==> src/rtl/serial_subtractor_pkg.sv <==
// Shared definitions for the bit-serial subtractor: FSM state encoding and
// the helper that sizes the bit counter.
package serial_subtractor_pkg;

  typedef enum logic [1:0] {
    S_IDLE  = 2'd0,
    S_SHIFT = 2'd1,
    S_DONE  = 2'd2
  } state_e;

  // Counter width for a WIDTH-bit operand; never narrower than one bit.
  function automatic int cntW(input int width);
    return (width < 2) ? 1 : $clog2(width);
  endfunction

endpackage

==> src/rtl/serial_subtractor_fs.sv <==
// Single-bit full-subtractor cell: d = a - b - borrow_in, with the borrow
// that the next more significant bit must absorb.
module full_subtractor_s (
  input  logic a,
  input  logic b,
  input  logic borrow_in,
  output logic d,
  output logic borrow_out
);

  assign d          = a ^ b ^ borrow_in;
  assign borrow_out = (~a & b) | (~(a ^ b) & borrow_in);

endmodule

==> src/rtl/serial_subtractor.sv <==
// Bit-serial WIDTH-bit subtractor (diff = a - b), LSB first, one bit per
// clock through a single full-subtractor cell, with a start/busy/done handshake.
module serial_subtractor
  import serial_subtractor_pkg::*;
#(
  parameter int WIDTH = 8
) (
  input  logic             clk,
  input  logic             rst_n,
  input  logic             start,
  input  logic [WIDTH-1:0] a,
  input  logic [WIDTH-1:0] b,
  output logic             busy,
  output logic             done,
  output logic [WIDTH-1:0] diff,
  output logic             borrow_out
);

  localparam int                CNT_W    = cntW(WIDTH);
  localparam logic [CNT_W-1:0]  CNT_LAST = CNT_W'(WIDTH - 1);

  state_e             state_q, state_d;
  logic [WIDTH-1:0]   a_sr_q, a_sr_d;
  logic [WIDTH-1:0]   b_sr_q, b_sr_d;
  logic [WIDTH-1:0]   d_sr_q, d_sr_d;
  logic               borrow_q, borrow_d;
  logic [CNT_W-1:0]   cnt_q, cnt_d;
  logic [WIDTH-1:0]   diff_q, diff_d;
  logic               bout_q, bout_d;

  logic               cellD;
  logic               cellBorrow;

  full_subtractor_s u_cell (
    .a          (a_sr_q[0]),
    .b          (b_sr_q[0]),
    .borrow_in  (borrow_q),
    .d          (cellD),
    .borrow_out (cellBorrow)
  );

  always_ff @(posedge clk or negedge rst_n) begin
    if (!rst_n) begin
      state_q  <= S_IDLE;
      a_sr_q   <= '0;
      b_sr_q   <= '0;
      d_sr_q   <= '0;
      borrow_q <= 1'b0;
      cnt_q    <= '0;
      diff_q   <= '0;
      bout_q   <= 1'b0;
    end else begin
      state_q  <= state_d;
      a_sr_q   <= a_sr_d;
      b_sr_q   <= b_sr_d;
      d_sr_q   <= d_sr_d;
      borrow_q <= borrow_d;
      cnt_q    <= cnt_d;
      diff_q   <= diff_d;
      bout_q   <= bout_d;
    end
  end

  always_comb begin
    state_d  = state_q;
    a_sr_d   = a_sr_q;
    b_sr_d   = b_sr_q;
    d_sr_d   = d_sr_q;
    borrow_d = borrow_q;
    cnt_d    = cnt_q;
    diff_d   = diff_q;
    bout_d   = bout_q;

    case (state_q)
      S_IDLE: begin
        if (start) begin
          a_sr_d   = a;
          b_sr_d   = b;
          borrow_d = 1'b0;
          cnt_d    = '0;
          state_d  = S_SHIFT;
        end
      end

      S_SHIFT: begin
        d_sr_d   = {cellD, d_sr_q[WIDTH-1:1]};
        a_sr_d   = a_sr_q >> 1;
        b_sr_d   = b_sr_q >> 1;
        borrow_d = cellBorrow;
        // The counter parks on its last value rather than wrapping.
        if (cnt_q == CNT_LAST) begin
          diff_d  = {cellD, d_sr_q[WIDTH-1:1]};
          bout_d  = cellBorrow;
          state_d = S_DONE;
        end else begin
          cnt_d = cnt_q + 1'b1;
        end
      end

      S_DONE: begin
        state_d = S_IDLE;
      end

      default: begin
        state_d = S_IDLE;
      end
    endcase
  end

  assign busy       = (state_q != S_IDLE);
  assign done       = (state_q == S_DONE);
  assign diff       = diff_q;
  assign borrow_out = bout_q;

endmodule
==> config.mk <==
export PLATFORM = asap7
export DESIGN_NAME = serial_subtractor
export DESIGN_NICKNAME = d
export VERILOG_FILES = /design/src/rtl/serial_subtractor_pkg.sv /design/src/rtl/serial_subtractor_fs.sv /design/src/rtl/serial_subtractor.sv
export SDC_FILE = /design/constraint.sdc
export NUM_CORES = 1
export LEC_CHECK = 0
export ABC_AREA = 1
export BUFFER_PORTS_ARGS = -buffer_cell BUFx2_ASAP7_75t_R
export CAP_MARGIN = 20
export CORE_MARGIN = 3
export CORE_UTILIZATION = 59
export CORNER = TC
export CTS_CLUSTER_SIZE = 25
export DETAILED_ROUTE_END_ITERATION = 6
export GPL_TIMING_DRIVEN = 0
export PLACE_DENSITY_LB_ADDON = 0.15
export SLEW_MARGIN = 20
export SYNTH_ARGS = -nofsm -noshare
export SYNTH_HDL_FRONTEND = slang
export SYNTH_SLANG_ARGS = --single-unit
export TNS_END_PERCENT = 30
==> constraint.sdc <==
# times in ps, capacitances in fF
create_clock -name clk -period 410 [get_ports clk]
set_clock_uncertainty 20 [all_clocks]
set_input_delay 82 -clock clk [delete_from_list [all_inputs] [get_ports clk]]
set_output_delay 82 -clock clk [all_outputs]
set_load 3 [all_outputs]
Word-level counts from Yosys, hierarchy flattened
Index checks and enable logic that the tools add are counted.
{"block": "word_totals", "reg_bits": 39, "output_inout_bits": 11, "elab_cells": 41}
{"block": "op_classes", "bitwise": 7, "eq_ne": 6, "add_sub_neg": 1, "n_reduce_logical": 7, "mux": 12}
{"cell": "$pmux 8 s2", "n": 2}
{"cell": "$mux 8", "n": 2}
{"cell": "$mux 3", "n": 2}
{"cell": "$ne 2x2->1 const B", "n": 3}
{"cell": "$pmux 3 s2", "n": 1}
{"cell": "$reduce_and 2->1", "n": 3}
{"cell": "$mux 2", "n": 2}
{"cell": "$pmux 2 s2", "n": 1}
{"cell": "$reduce_bool 2->1", "n": 2}
{"cell": "$add 3x1->3 const B", "n": 1}
{"cell": "$eq 3x3->1 const B", "n": 1}
{"cell": "$reduce_and 3->1", "n": 1}
{"cell": "$and 1x1->1", "n": 2}
{"cell": "$eq 2x1->1 const B", "n": 1}
{"cell": "$eq 2x2->1 const B", "n": 1}
{"cell": "$logic_not 2->1", "n": 1}
{"cell": "$not 1->1", "n": 2}
{"cell": "$pmux 1 s2", "n": 1}
{"cell": "$xor 1x1->1", "n": 2}
{"cell": "$mux 1", "n": 1}
{"cell": "$or 1x1->1", "n": 1}

Longest topological paths before layout
Gate-level depths: netlist (run 1).
{"block": "logic_depth", "depth_word": 5, "ltp_mapped": 6, "mapped_depth_nobuf": 5}

Modules after synthesis
From an unflattened synthesis (run 1), not the netlist that was laid out.
{"block": "unflattened", "cells_unflattened": 199, "area_unflattened_um2": 29.277}
{"module": "serial_subtractor", "cells_per_inst": 196, "area_each_um2": 28.927, "instances": 1}
{"module": "full_subtractor_s", "cells_per_inst": 3, "area_each_um2": 0.350, "instances": 1}

Least setup slack after synthesis (run 1)
No wires, ideal clock.
{"block": "synth_path", "path_kind": "reg2reg", "startpoint": "register cnt_q[0]", "endpoint": "register diff_q[2], in the netlist diff[2]", "setup_time_ps": 28.4, "t_required_ps": 361.6, "path_stages_with_launch": 5, "path_slack_ps": 172.5, "arrival_time_ps": 189.0, "path_cell_list": "DFFASRHQNx1 NOR2x1 NAND2x1 OAI21x1 OAI21x1"}
{"block": "synth_between", "elab_chain_len": 2}
{"item": "start, declared", "line_no": "serial_subtractor.sv:27", "source": "logic [CNT_W-1:0] cnt_q, cnt_d;"}
{"item": "start signal, assigned", "line_no": "serial_subtractor.sv:58", "source": "cnt_q <= cnt_d;"}
{"item": "$eq 3x3->1", "line_no": "serial_subtractor.sv:91", "source": "if (cnt_q == CNT_LAST) begin"}
{"item": "$reduce_and 2->1 (no source line)"}
{"item": "end signal, assigned", "line_no": "serial_subtractor.sv:59", "source": "diff_q <= diff_d;"}
{"item": "end, declared", "line_no": "serial_subtractor.sv:28", "source": "logic [WIDTH-1:0] diff_q, diff_d;"}
Every way passes these cells.
A chain may end at the register's enable or synchronous reset.

Worst setup path in the final report (run 1)
{"block": "layout_path", "startpoint": "register state_q[1]", "endpoint": "output busy"}
{"block": "layout_between", "elab_chain_len": 1}
{"item": "start, declared", "line_no": "serial_subtractor.sv:22", "source": "state_e state_q, state_d;"}
{"item": "start signal, assigned", "line_no": "serial_subtractor.sv:53", "source": "state_q <= state_d;"}
{"item": "$reduce_bool 2->1", "line_no": "serial_subtractor.sv:110", "source": "assign busy = (state_q != S_IDLE);"}
{"item": "end, declared", "line_no": "serial_subtractor.sv:13", "source": "output logic busy,"}
Every way passes these cells.

==> results of run 1 <==
## power by group through the flow
stage	combinational (mW)	clock, mW	sequential (mW)
after floorplan	0.304	0	0.228
after global placement	0.348	0	0.232
after detailed placement	0.351	0	0.233
after CTS	0.353	0.0701	0.229
after global routing	0.371	0.0744	0.232
final	0.350	0.0694	0.229
## worst max path at each step
stage          slack [ps]  startpoint  cells past startpoint       to
2_1_floorplan         173    cnt_q[0]                      4  diff[2]
3_3_place_gp          157    cnt_q[0]                      4  diff[2]
3_5_place_dp          151    cnt_q[0]                      4  diff[1]
4_1_cts               103  state_q[1]                      2     busy
5_1_grt                95  state_q[1]                      2     busy
6_report              105  state_q[1]                      2     busy
## registers in the layout, summed over array words and instances, names as in the netlist
register and count:
cnt_q 3, b_sr_q 8, state_q 2, d_sr_q 7, borrow_q 1, a_sr_q 8
borrow_out 1, diff 8
## metal layers
layer | part of all wire, % | routed length, um
M2 | 38 | 197
M3 | 45 | 235
M4 | 9.0 | 47
M5 | 7.9 | 41
M6 | 0 | 0
M7 | 0 | 0
## area by class of cell
class / instances / area (um2)
Multi-Input combinational cell: 127 / 12.7
Sequential cell: 38 / 14.4
Tie cell: 38 / 1.66
Clock inverter: 1 / 0.0875
Clock buffer: 7 / 0.744
Buffer: 8 / 0.933
Fill cell: 239 / 11.8
Timing Repair Buffer: 29 / 2.11
Tap cell: 50 / 1.46
Inverter: 24 / 1.12
## worst max-delay path: cells and delay by family, from the launching register on
family | cells | cell delay, ps
and+or+nand+nor | 1 | 31
buffers and inverters | 1 | 30
DFF | 1 | 88
## cells by family after synthesis
| logic type | Yosys count | synth area share [%] |
|---|---|---|
| buf+inv | 32 | 7.04 |
| flops | 38 | 49.3 |
| simple gates | 79 | 24.3 |
| compound gates | 47 | 18.5 |
| fa+ha+maj | 1 | 0.699 |
| other cells | 1 | 0.150 |
## cells in the final DEF, fill, tap and decap left out
| master | count |
|---|---|
| AO21x1 | 4 |
| AND2x2 | 17 |
| BUFx10 | 1 |
| NAND2x1 | 22 |
| AOI21x1 | 17 |
| DFFASRHQNx1 | 38 |
| OR3x1 | 1 |
| NOR2x1 | 36 |
| OA21x2 | 3 |
| INVx1 | 22 |
| BUFx8 | 1 |
| OAI21x1 | 20 |
| BUFx3 | 4 |
| NOR3x1 | 1 |
| BUFx2 | 34 |
| BUFx6f | 4 |
| OAI22x1 | 1 |
| INVx4 | 2 |
| TIEHIx1 | 38 |
| NAND2x2 | 2 |
| INVx3 | 1 |
| AO22x2 | 2 |
| FAx1 | 1 |
==> metrics.md, run 1 <==
| Metric | Value |
|---|---|
| CTS buffer count | `5` |
| Status | `finished, final reports clean` |
| Design Area, Final | `35.2 um2` |
| Crit path kind | `reg2out` |
| PortBufs | `29` |
| PostCTS Resize Cnt | `0` |
| Grt M2 use | `8.62%` |
| Vias in the first global route | `1756` |
| Post-synth cell types | `20` |
| Layout Cells excl Fill | `322` |
| Worst reg2reg setup slack | `152 ps` |
| HPWL Detailed | `395 um` |
| Clock sinks | `38` |
| FMAX | `3.28 GHz` |
| M4 usage | `1.99%` |
| Setup WS pre-CTS | `151 ps` |
| Mean Syn Cell Area | `0.148 um2` |
| Placed Cells | `314` |
| Initial Util | `62.1%` |
| Internal Pwr Total | `0.359 mW` |
| RePlAce Congestion | `0.526` |
| Worst Hold Depth | `2` |
| Top-count cell post-synth | `DFFASRHQNx1` |
| Die X | `13.0 um` |
| Endpoints failing hold | `0` |
| Total GRT Usage | `4.02%` |
| Switching Fraction | `44.6%` |
| Final Core Density | `74.9%` |
| Largest area contributor in the netlist | `DFFASRHQNx1` |
| YS warnings | `1` |
| Power Dens Cells | `18400 mW/mm2` |
| CTS Buffer Depth | `2` |
| Ranking of synthesized cells by area | `DFFASRHQNx1, NOR2x1, OAI21x1, AOI21x1, NAND2x1` |
| Core Box Area | `47.0 um2` |
| Detail Route Antenna Nets | `0` |
| WL/cell | `1.62 um` |
| Maxcap violations | `0` |
| Die area | `170 um2` |
| N_diodes | `0` |
| Hold Worst Slack | `18.5 ps` |
| First-pass iteration count of the detailed router | `4` |
| Asr flop ratio synth | `100%` |
| TritonCTS clock tree | `built` |
| Critical R2R Launch | `cnt_q[0]` |
| Hold endpoint | `b_sr_q[7]` |
| Sequential power share | `35.3%` |
| P&R area growth vs syn | `20.6%` |
| Largest net degree at the start of global routing | `39` |
| Psw | `0.289 mW` |
| Clock power frac | `10.7%` |
| Most used routing layer | `M2` |
| Critical Path Fanout Max | `4` |
| TNS Setup | `0 ps` |
| Row cnt | `25` |
| Post-synthesis sequential area ratio | `49.3%` |
| Final Cycle Share | `74.4%` |
| Root Driver | `BUFx2` |
| Netlist Area Pre-Place | `29.2 um2` |
| Final WL | `522 um` |
| Nets@finish | `291` |
| Final Power | `0.649 mW` |
| Comb power frac | `54.0%` |
| Share of cells above drive strength 1 | `26.1%` |
| Worst path slowest cell | `DFFASRHQNx1` |
| Worst path max stage delay | `88 ps` |
| Final count of negative-setup-slack endpoints | `0` |
| Ys flop type | `DFFASRHQNx1` |
| CP arrival | `203 ps` |
| Area post-placement | `34.4 um2` |
| # IOs | `30` |
| Final Max Tran Viols | `0` |
| Final min period | `305 ps` |
| Final WS setup | `105 ps` |
| List of most frequent post-synthesis cells | `DFFASRHQNx1, NOR2x1, INVx1, NAND2x1, OAI21x1` |
| Synth Instances | `198` |
| Detailed Route Iter0 Violations | `37` |
| Postcts setup bufs | `0` |
| CP required | `308 ps` |
| CTS clk-pin slew, worst paths | `37 ps` |
| Grt total ovfl | `0` |
| Min-Delay Startpoint | `b[7]` |
| Via density | `5.67` |
| Die Span Y | `13.0 um` |
| FF-to-FF path depth | `4` |
| # DRC | `0` |
| P_leak | `21.7 nW` |
| Peak supply drop | `0.00404 V` |
| Crit path capture type | `primary output` |
| Critical-path cell list | `NAND2x1, BUFx2` |
| CP startpoint kind | `register` |
| Clock latency on the worst-skew pair | `54 ps` |
| Synthesis-stage register bit count | `38` |
| H-tree lvl count | `2` |
| RR Endpoint | `diff[1]` |
| GR Layer Usage M3 | `7.09%` |
| CTS Hold Buffers Added | `0` |
| Routed vias | `1826` |
| Max transition margin | `46.7%` |
| Hold WC Path Type | `in2reg` |
| Worst-Margin Slew | `171 ps` |
| First-pass GRT wire length | `864 um` |
| Synth top area share | `49.3%` |
| RSZ-0062 raised after global routing | `no` |
Power figures use the tool's default switching activity.
==> run 2, diff against run 1 <==
CORE_UTILIZATION = 52   (was 59)
clock period = 262 ps   (was 410 ps; I/O delays follow)
==> run 2 against run 1 <==
Against the previous run:
- worst hold slack worse by 18 ps
- global-route usage down 0.24 points
- sequential cell count unchanged
- routed wire length up 4.4%
- first-iteration DRC count up 97%
- sequential share of layout area down 1.9 points
- non-clock buffer count up 20
- core utilization down 4.2 points
- critical path depth up 1
- clock power up 56%
- setup slack worse by 100 ps
- highest routed layer unchanged
==> metrics.md, run 2 (synthesis results as in run 1) <==
| Metric | Value |
|---|---|
| H-tree lvl count | `2 (unchanged)` |
| Worst-Margin Slew | `174 ps (+3.73 ps)` |
| Filler cell count | `289 (+21%)` |
| Final count of negative-setup-slack endpoints | `0 (unchanged)` |
| Final WL | `545 um (+4.4%)` |
| Setup WS pre-CTS | `5.57 ps (-145 ps)` |
| CTS clk-pin slew, worst paths | `35 ps (-2 ps)` |
| Final min period | `257 ps` |
| Die X | `13.5 um (+3.5%)` |
| Crit path kind | `reg2out` |
| Final Power | `1.04 mW (+60%)` |
| Grt total ovfl | `0 (unchanged)` |
| Initial Util | `55.9% (-6.3 points)` |
| Crit path capture type | `primary output` |
| CTS Buffer Depth | `2 (unchanged)` |
| Max transition margin | `45.5% (-1.2 points)` |
| CP arrival | `185 ps (-19 ps)` |
| Final WS setup | `5.01 ps (-99.8 ps)` |
| Largest net degree at the start of global routing | `39 (unchanged)` |
| WL/cell | `1.58 um (-2.3%)` |
| Core Box Area | `52.3 um2 (+11%)` |
| Die Span Y | `13.5 um (+3.5%)` |
| HPWL Detailed | `400 um (+1.2%)` |
| Hold Worst Slack | `0.509 ps (-18.0 ps)` |
| First-pass iteration count of the detailed router | `3 (-1)` |
| TritonCTS clock tree | `built` |
| Final Max Tran Viols | `0 (unchanged)` |
| Final Cycle Share | `98.1%` |
| Root Driver | `BUFx2` |
| Power Dens Cells | `28000 mW/mm2 (+52%)` |
| Commonest non-fill, non-tap cell in the layout | `BUFx2` |
| Detailed Route Iter0 Violations | `73 (+97%)` |
| Routed vias | `1893 (+3.7%)` |
| Nets@finish | `311 (+6.9%)` |
| Peak supply drop | `0.00702 V (+74%)` |
| Share of cells above drive strength 1 | `31.5% (+5.4 points)` |
| RePlAce Congestion | `0.518 (-1.5%)` |
| CTS buffer count | `5 (unchanged)` |
| TNS Setup | `0 ps (unchanged)` |
| PortBufs | `29 (unchanged)` |
| Clock latency on the worst-skew pair | `53 ps (about the same)` |
| Detail Route Antenna Nets | `0 (unchanged)` |
| CP required | `190 ps (-118 ps)` |
| First-pass GRT wire length | `886 um (+2.5%)` |
| Endpoints failing hold | `0 (unchanged)` |
| Final Core Density | `70.7% (-4.2 points)` |
| CP startpoint kind | `register` |
| Total GRT Usage | `3.78% (-0.24 points)` |
| P&R area growth vs syn | `26.6%` |
| # DRC | `0 (unchanged)` |
| Die area | `182 um2 (+7.1%)` |
| Status | `finished, final reports clean` |
| N_diodes | `0 (unchanged)` |
| Critical Path Fanout Max | `3 (-1)` |
| Hold WC Path Type | `in2async` |
| Vias in the first global route | `1826 (+4.0%)` |
| Maxcap violations | `0 (unchanged)` |
| # IOs | `30 (unchanged)` |
| Clock sinks | `38 (unchanged)` |
| Row cnt | `26 (+4.0%)` |
| RSZ-0062 raised after global routing | `yes` |
| Commonest non-fill, non-tap cells in the layout | `BUFx2, DFFASRHQNx1, TIEHIx1` |
| P_leak | `23.7 nW (+9.4%)` |
| FMAX | `3.89 GHz` |
| Via density | `5.50 (-3.0%)` |
==> run 2: cell count changes in the layout (fill, tap and decap cells not counted), sizes merged <==
cell and delta:
INV -1, BUF +21
==> run 2: critical path, cell delays in order, from the launching register on <==
cell	delay (ps)
DFFASRHQNx1	82
INVx4	15
NOR2x1	11
BUFx3	24
==> run 2: layout make-up <==
type | count | area [um2] | share of cell area (%)
repair buffers | 49 | 3.72 | 10.0
multi-input cells | 127 | 12.8 | 34.5
inverters | 24 | 1.12 | 3.03
clock buffers | 8 | 0.816 | 2.21
tie cells | 38 | 1.66 | 4.49
well taps | 52 | 1.52 | 4.10
flip-flops and latches | 38 | 14.4 | 38.9
plain buffers | 8 | 0.991 | 2.68
==> run 2: repair_timing <==
action	4_1_cts	5_1_grt
pin swaps	1	1
hold buffers	16	0
gates resized for setup	2	2
setup endpoints to repair	2	19
setup buffers	3	1
endpoints found under the hold margin	16	0
==> run 2: power by group <==
part           total, mW  switching, mW  internal [mW]
clock              0.108         0.0559         0.0518
combinational      0.572          0.334          0.238
sequential         0.357         0.0658          0.291
total               1.04          0.455          0.582
==> run 2: through the flow <==
stage / area, um2 / std cells
after global placement: 34.5 / 316
after floorplan: 30.8 / 235
final: 37.0 / 344
after CTS: 36.8 / 343
after global routing: 37.0 / 344
after detailed placement: 34.5 / 316
==> run 2: worst paths after layout <==
path	startpoint	to	slack, ps	cells after the start
worst max-delay path	state_q[0]	done	5	3
worst min-delay path	rst_n	diff[2]	0.5	1
worst max register to register	state_q[0]	b_sr_q[1]	6	6
worst min register to register	d_sr_q[2]	diff[1]	33	1
max in group asynchronous	rst_n	borrow_q	178	1
min in group clk	a[7]	a_sr_q[7]	9	3
==> run 2: layer usage <==
layer	wire, um	vias up	global-route usage, %
M3	239	87	6.55
M2	219	1028	8.66
M5	30	0	1.44
M6	0	0	0
M7	0	-	0
M4	56	20	1.92
M1	-	758	-
==> run 3, diff against run 2 <==
ABC_AREA = not set   (was 1)
CORE_UTILIZATION = 51   (was 52)
==> run 3 against run 2 <==
Against the previous run:
- the flow now finishes with violations (setup timing)
- sequential share of layout area grew 1.3 points
- via count grew 2.2%
- setup slack lost 24 ps
- non-clock buffer count grew 4
- sequential cell count is the same
- clock power shrank 23%
- critical path depth grew 2
- final cell count shrank 5.5%
- combinational power grew 2%
- power shrank 1.0%
- worst hold slack gained 2.7 ps
- largest cell class unchanged
- highest routed layer unchanged
==> metrics.md, run 3 <==
| Metric | Value |
|---|---|
| Ranking of synthesized cells by area | `DFFASRHQNx1, AOI21x1, OA211x2, INVx1, OR3x1` |
| Maxcap violations | `0 (unchanged)` |
| TritonCTS clock tree | `built` |
| Placed Cells | `294 (-7.0%)` |
| H-tree lvl count | `2 (unchanged)` |
| FF-to-FF path depth | `5 (-1)` |
| Layout Cells excl Fill | `325 (-5.5%)` |
| Detail Route Antenna Nets | `0 (unchanged)` |
| Post-synth cell types | `25 (+25%)` |
| Critical Path Fanout Max | `8 (+5)` |
| Row cnt | `26 (unchanged)` |
| Worst path max stage delay | `67 ps (-14 ps)` |
| Die Span Y | `13.3 um (-1.7%)` |
| Top-count cell post-synth | `DFFASRHQNx1` |
| CP required | `275 ps (+85 ps)` |
| Crit path capture type | `register` |
| CTS clk-pin slew, worst paths | `35 ps (about the same)` |
| Status | `finished, violations left` |
| Power Dens Cells | `28700 mW/mm2 (+2.3%)` |
| FMAX | `3.56 GHz (-8.6%)` |
| Critical-path cell list | `BUFx6f, BUFx6f, OR5x2, OA211x2, AOI21x1` |
| PortBufs | `29 (unchanged)` |
| YS warnings | `1 (unchanged)` |
| Final count of negative-setup-slack endpoints | `21 (+21)` |
| Die X | `13.3 um (-1.7%)` |
| Share of cells above drive strength 1 | `37.7% (+6.2 points)` |
| Asr flop ratio synth | `100% (unchanged)` |
| Worst path slowest cell | `OR5x2` |
| Routed vias | `1934 (+2.2%)` |
| Clock sinks | `38 (unchanged)` |
| First-pass iteration count of the detailed router | `3 (unchanged)` |
| Hold WC Path Type | `in2async` |
| Total GRT Usage | `3.66% (-0.12 points)` |
| Filler cell count | `275 (-4.8%)` |
| Final Cycle Share | `107% (+9.2 points)` |
| M3 wire len | `243 um (+1.7%)` |
| Core Box Area | `50.8 um2 (-2.9%)` |
| First-pass GRT wire length | `845 um (-4.6%)` |
| RePlAce Congestion | `0.519 (about the same)` |
| Final WL | `545 um (unchanged)` |
| Mean Syn Cell Area | `0.153 um2 (+3.8%)` |
| Final min period | `281 ps (+24.1 ps)` |
| Worst reg2reg setup slack | `-19 ps (-25 ps)` |
| Via density | `5.95 (+8.1%)` |
| # IOs | `30 (unchanged)` |
| P&R area growth vs syn | `32.8%` |
| Initial Util | `53.1% (-2.8 points)` |
| Crit path kind | `reg2reg` |
| Largest net degree at the start of global routing | `39 (unchanged)` |
| N_diodes | `0 (unchanged)` |
| P_leak | `26.1 nW (+10%)` |
| Violated checks | `setup timing` |
| Synth top area share | `53.4% (+4.1 points)` |
| Critical R2R Launch | `state_q[0]` |
| CP arrival | `294 ps (+110 ps)` |
| Hold Worst Slack | `3.25 ps (+2.74 ps)` |
| Commonest non-fill, non-tap cells in the layout | `DFFASRHQNx1, TIEHIx1, BUFx2` |
| Endpoints failing hold | `0 (unchanged)` |
| HPWL Detailed | `372 um (-7.1%)` |
| List of most frequent post-synthesis cells | `DFFASRHQNx1, INVx1, AOI21x1, OR3x1, OA211x2` |
| Final Max Tran Viols | `0 (unchanged)` |
| Routed length on M4 | `61 um (+8.9%)` |
| Root Driver | `BUFx2` |
| Largest area contributor in the netlist | `DFFASRHQNx1` |
| Clock latency on the worst-skew pair | `53 ps (about the same)` |
| Post-synthesis sequential area ratio | `53.4% (+4.1 points)` |
| M2 WL | `198 um (-9.6%)` |
| Grt total ovfl | `0 (unchanged)` |
| Die area | `176 um2 (-3.3%)` |
| Vias in the first global route | `1739 (-4.8%)` |
| WL/cell | `1.68 um (+5.8%)` |
| Final WS setup | `-19.1 ps (-24.1 ps)` |
| # DRC | `0 (unchanged)` |
| Synthesis-stage register bit count | `38 (unchanged)` |
| Most frequent CP cell | `BUFx6f` |
| CTS buffer count | `5 (unchanged)` |
| Peak supply drop | `0.00636 V (-9.4%)` |
| Max transition margin | `48.4% (+2.9 points)` |
| Worst-Margin Slew | `165 ps (-9.21 ps)` |
| RR Endpoint | `cnt_q[0]` |
| CP startpoint kind | `register` |
| Synth Instances | `176 (-11%)` |
| Nets@finish | `292 (-6.1%)` |
| Detailed Route Iter0 Violations | `44 (-40%)` |
| Ys flop type | `DFFASRHQNx1` |
| RSZ-0062 raised after global routing | `yes` |
| Netlist Area Pre-Place | `27.0 um2 (-7.7%)` |
| CTS Buffer Depth | `2 (unchanged)` |
==> run 3: what timing repair did <==
action / CTS / global route
pin swaps: 8 / 9
hold buffers: 2 / 0
gates resized for setup: 26 / 2
gates cloned: 0 / 2
endpoints found under the hold margin: 2 / 0
endpoints found under the setup margin: 22 / 24
setup buffers: 10 / 9
==> run 3: worst max-delay path, delay by kind of cell, from the launching register on <==
family	cells	cell delay, ps
AOI/OAI and AO/OA	2	63
buffers and inverters	2	43
DFF	1	66
and+or+nand+nor	1	67
==> run 3: report_power, final <==
group          switching, mW  total [mW]  internal (mW)
registers             0.0617       0.357          0.295
clock network         0.0546      0.0831         0.0285
logic                  0.270       0.586          0.316
==> run 3: through the flow <==
stage	power, mW	TNS [ps]	cell area [um2]	setup slack (ps)	utilization [%]
2_1_floorplan	0.773	-3.82	28.6	-3.26	-
3_3_place_gp	0.846	-174	32.2	-11.7	63.4
3_5_place_dp	0.851	-188	32.2	-12.9	63.4
4_1_cts	0.989	-192	34.8	-18.7	68.5
5_1_grt	1.07	-308	35.8	-24.0	70.5
6_report	1.03	-176	35.8	-19.1	70.5
==> run 3: cells by family after synthesis <==
logic type,synth area share (%)
compound gates,22.3
simple gates,13.6
fa+ha+maj,0.757
other cells,0.162
flops,53.4
buf+inv,9.73
==> run 3: worst max path at each step <==
stage / start / end / slack [ps] / cells past startpoint
final: state_q[0] / cnt_q[0] / -19 / 5
after global routing: state_q[0] / busy / -24 / 5
after CTS: state_q[1] / cnt_q[1] / -19 / 5
after detailed placement: state_q[1] / cnt_q[0] / -13 / 4
after global placement: state_q[1] / cnt_q[1] / -12 / 4
after floorplan: state_q[1] / cnt_q[1] / -3 / 4
==> run 3: cell type report <==
type                            count  area [um2]  area share (%)
Buffer                              9        1.55            4.32
Clock buffer                        7       0.510            1.43
Clock inverter                      1      0.0729           0.204
Inverter                           33        1.56            4.36
Multi-Input combinational cell     95        10.0            27.9
Sequential cell                    38        14.4            40.2
Tap cell                           52        1.52            4.24
Tie cell                           38        1.66            4.64
Timing Repair Buffer               52        4.52            12.6
==> run 3: per-layer routing <==
metal  vias to the layer above  share of wire, %  track usage [%]
M2                        1044                36             7.82
M3                         126                45             6.41
M7                           -                 0                0
M6                           0                 0                0
M1                         734                 -                -
M5                           0               7.7             1.88
M4                          30                11             1.89
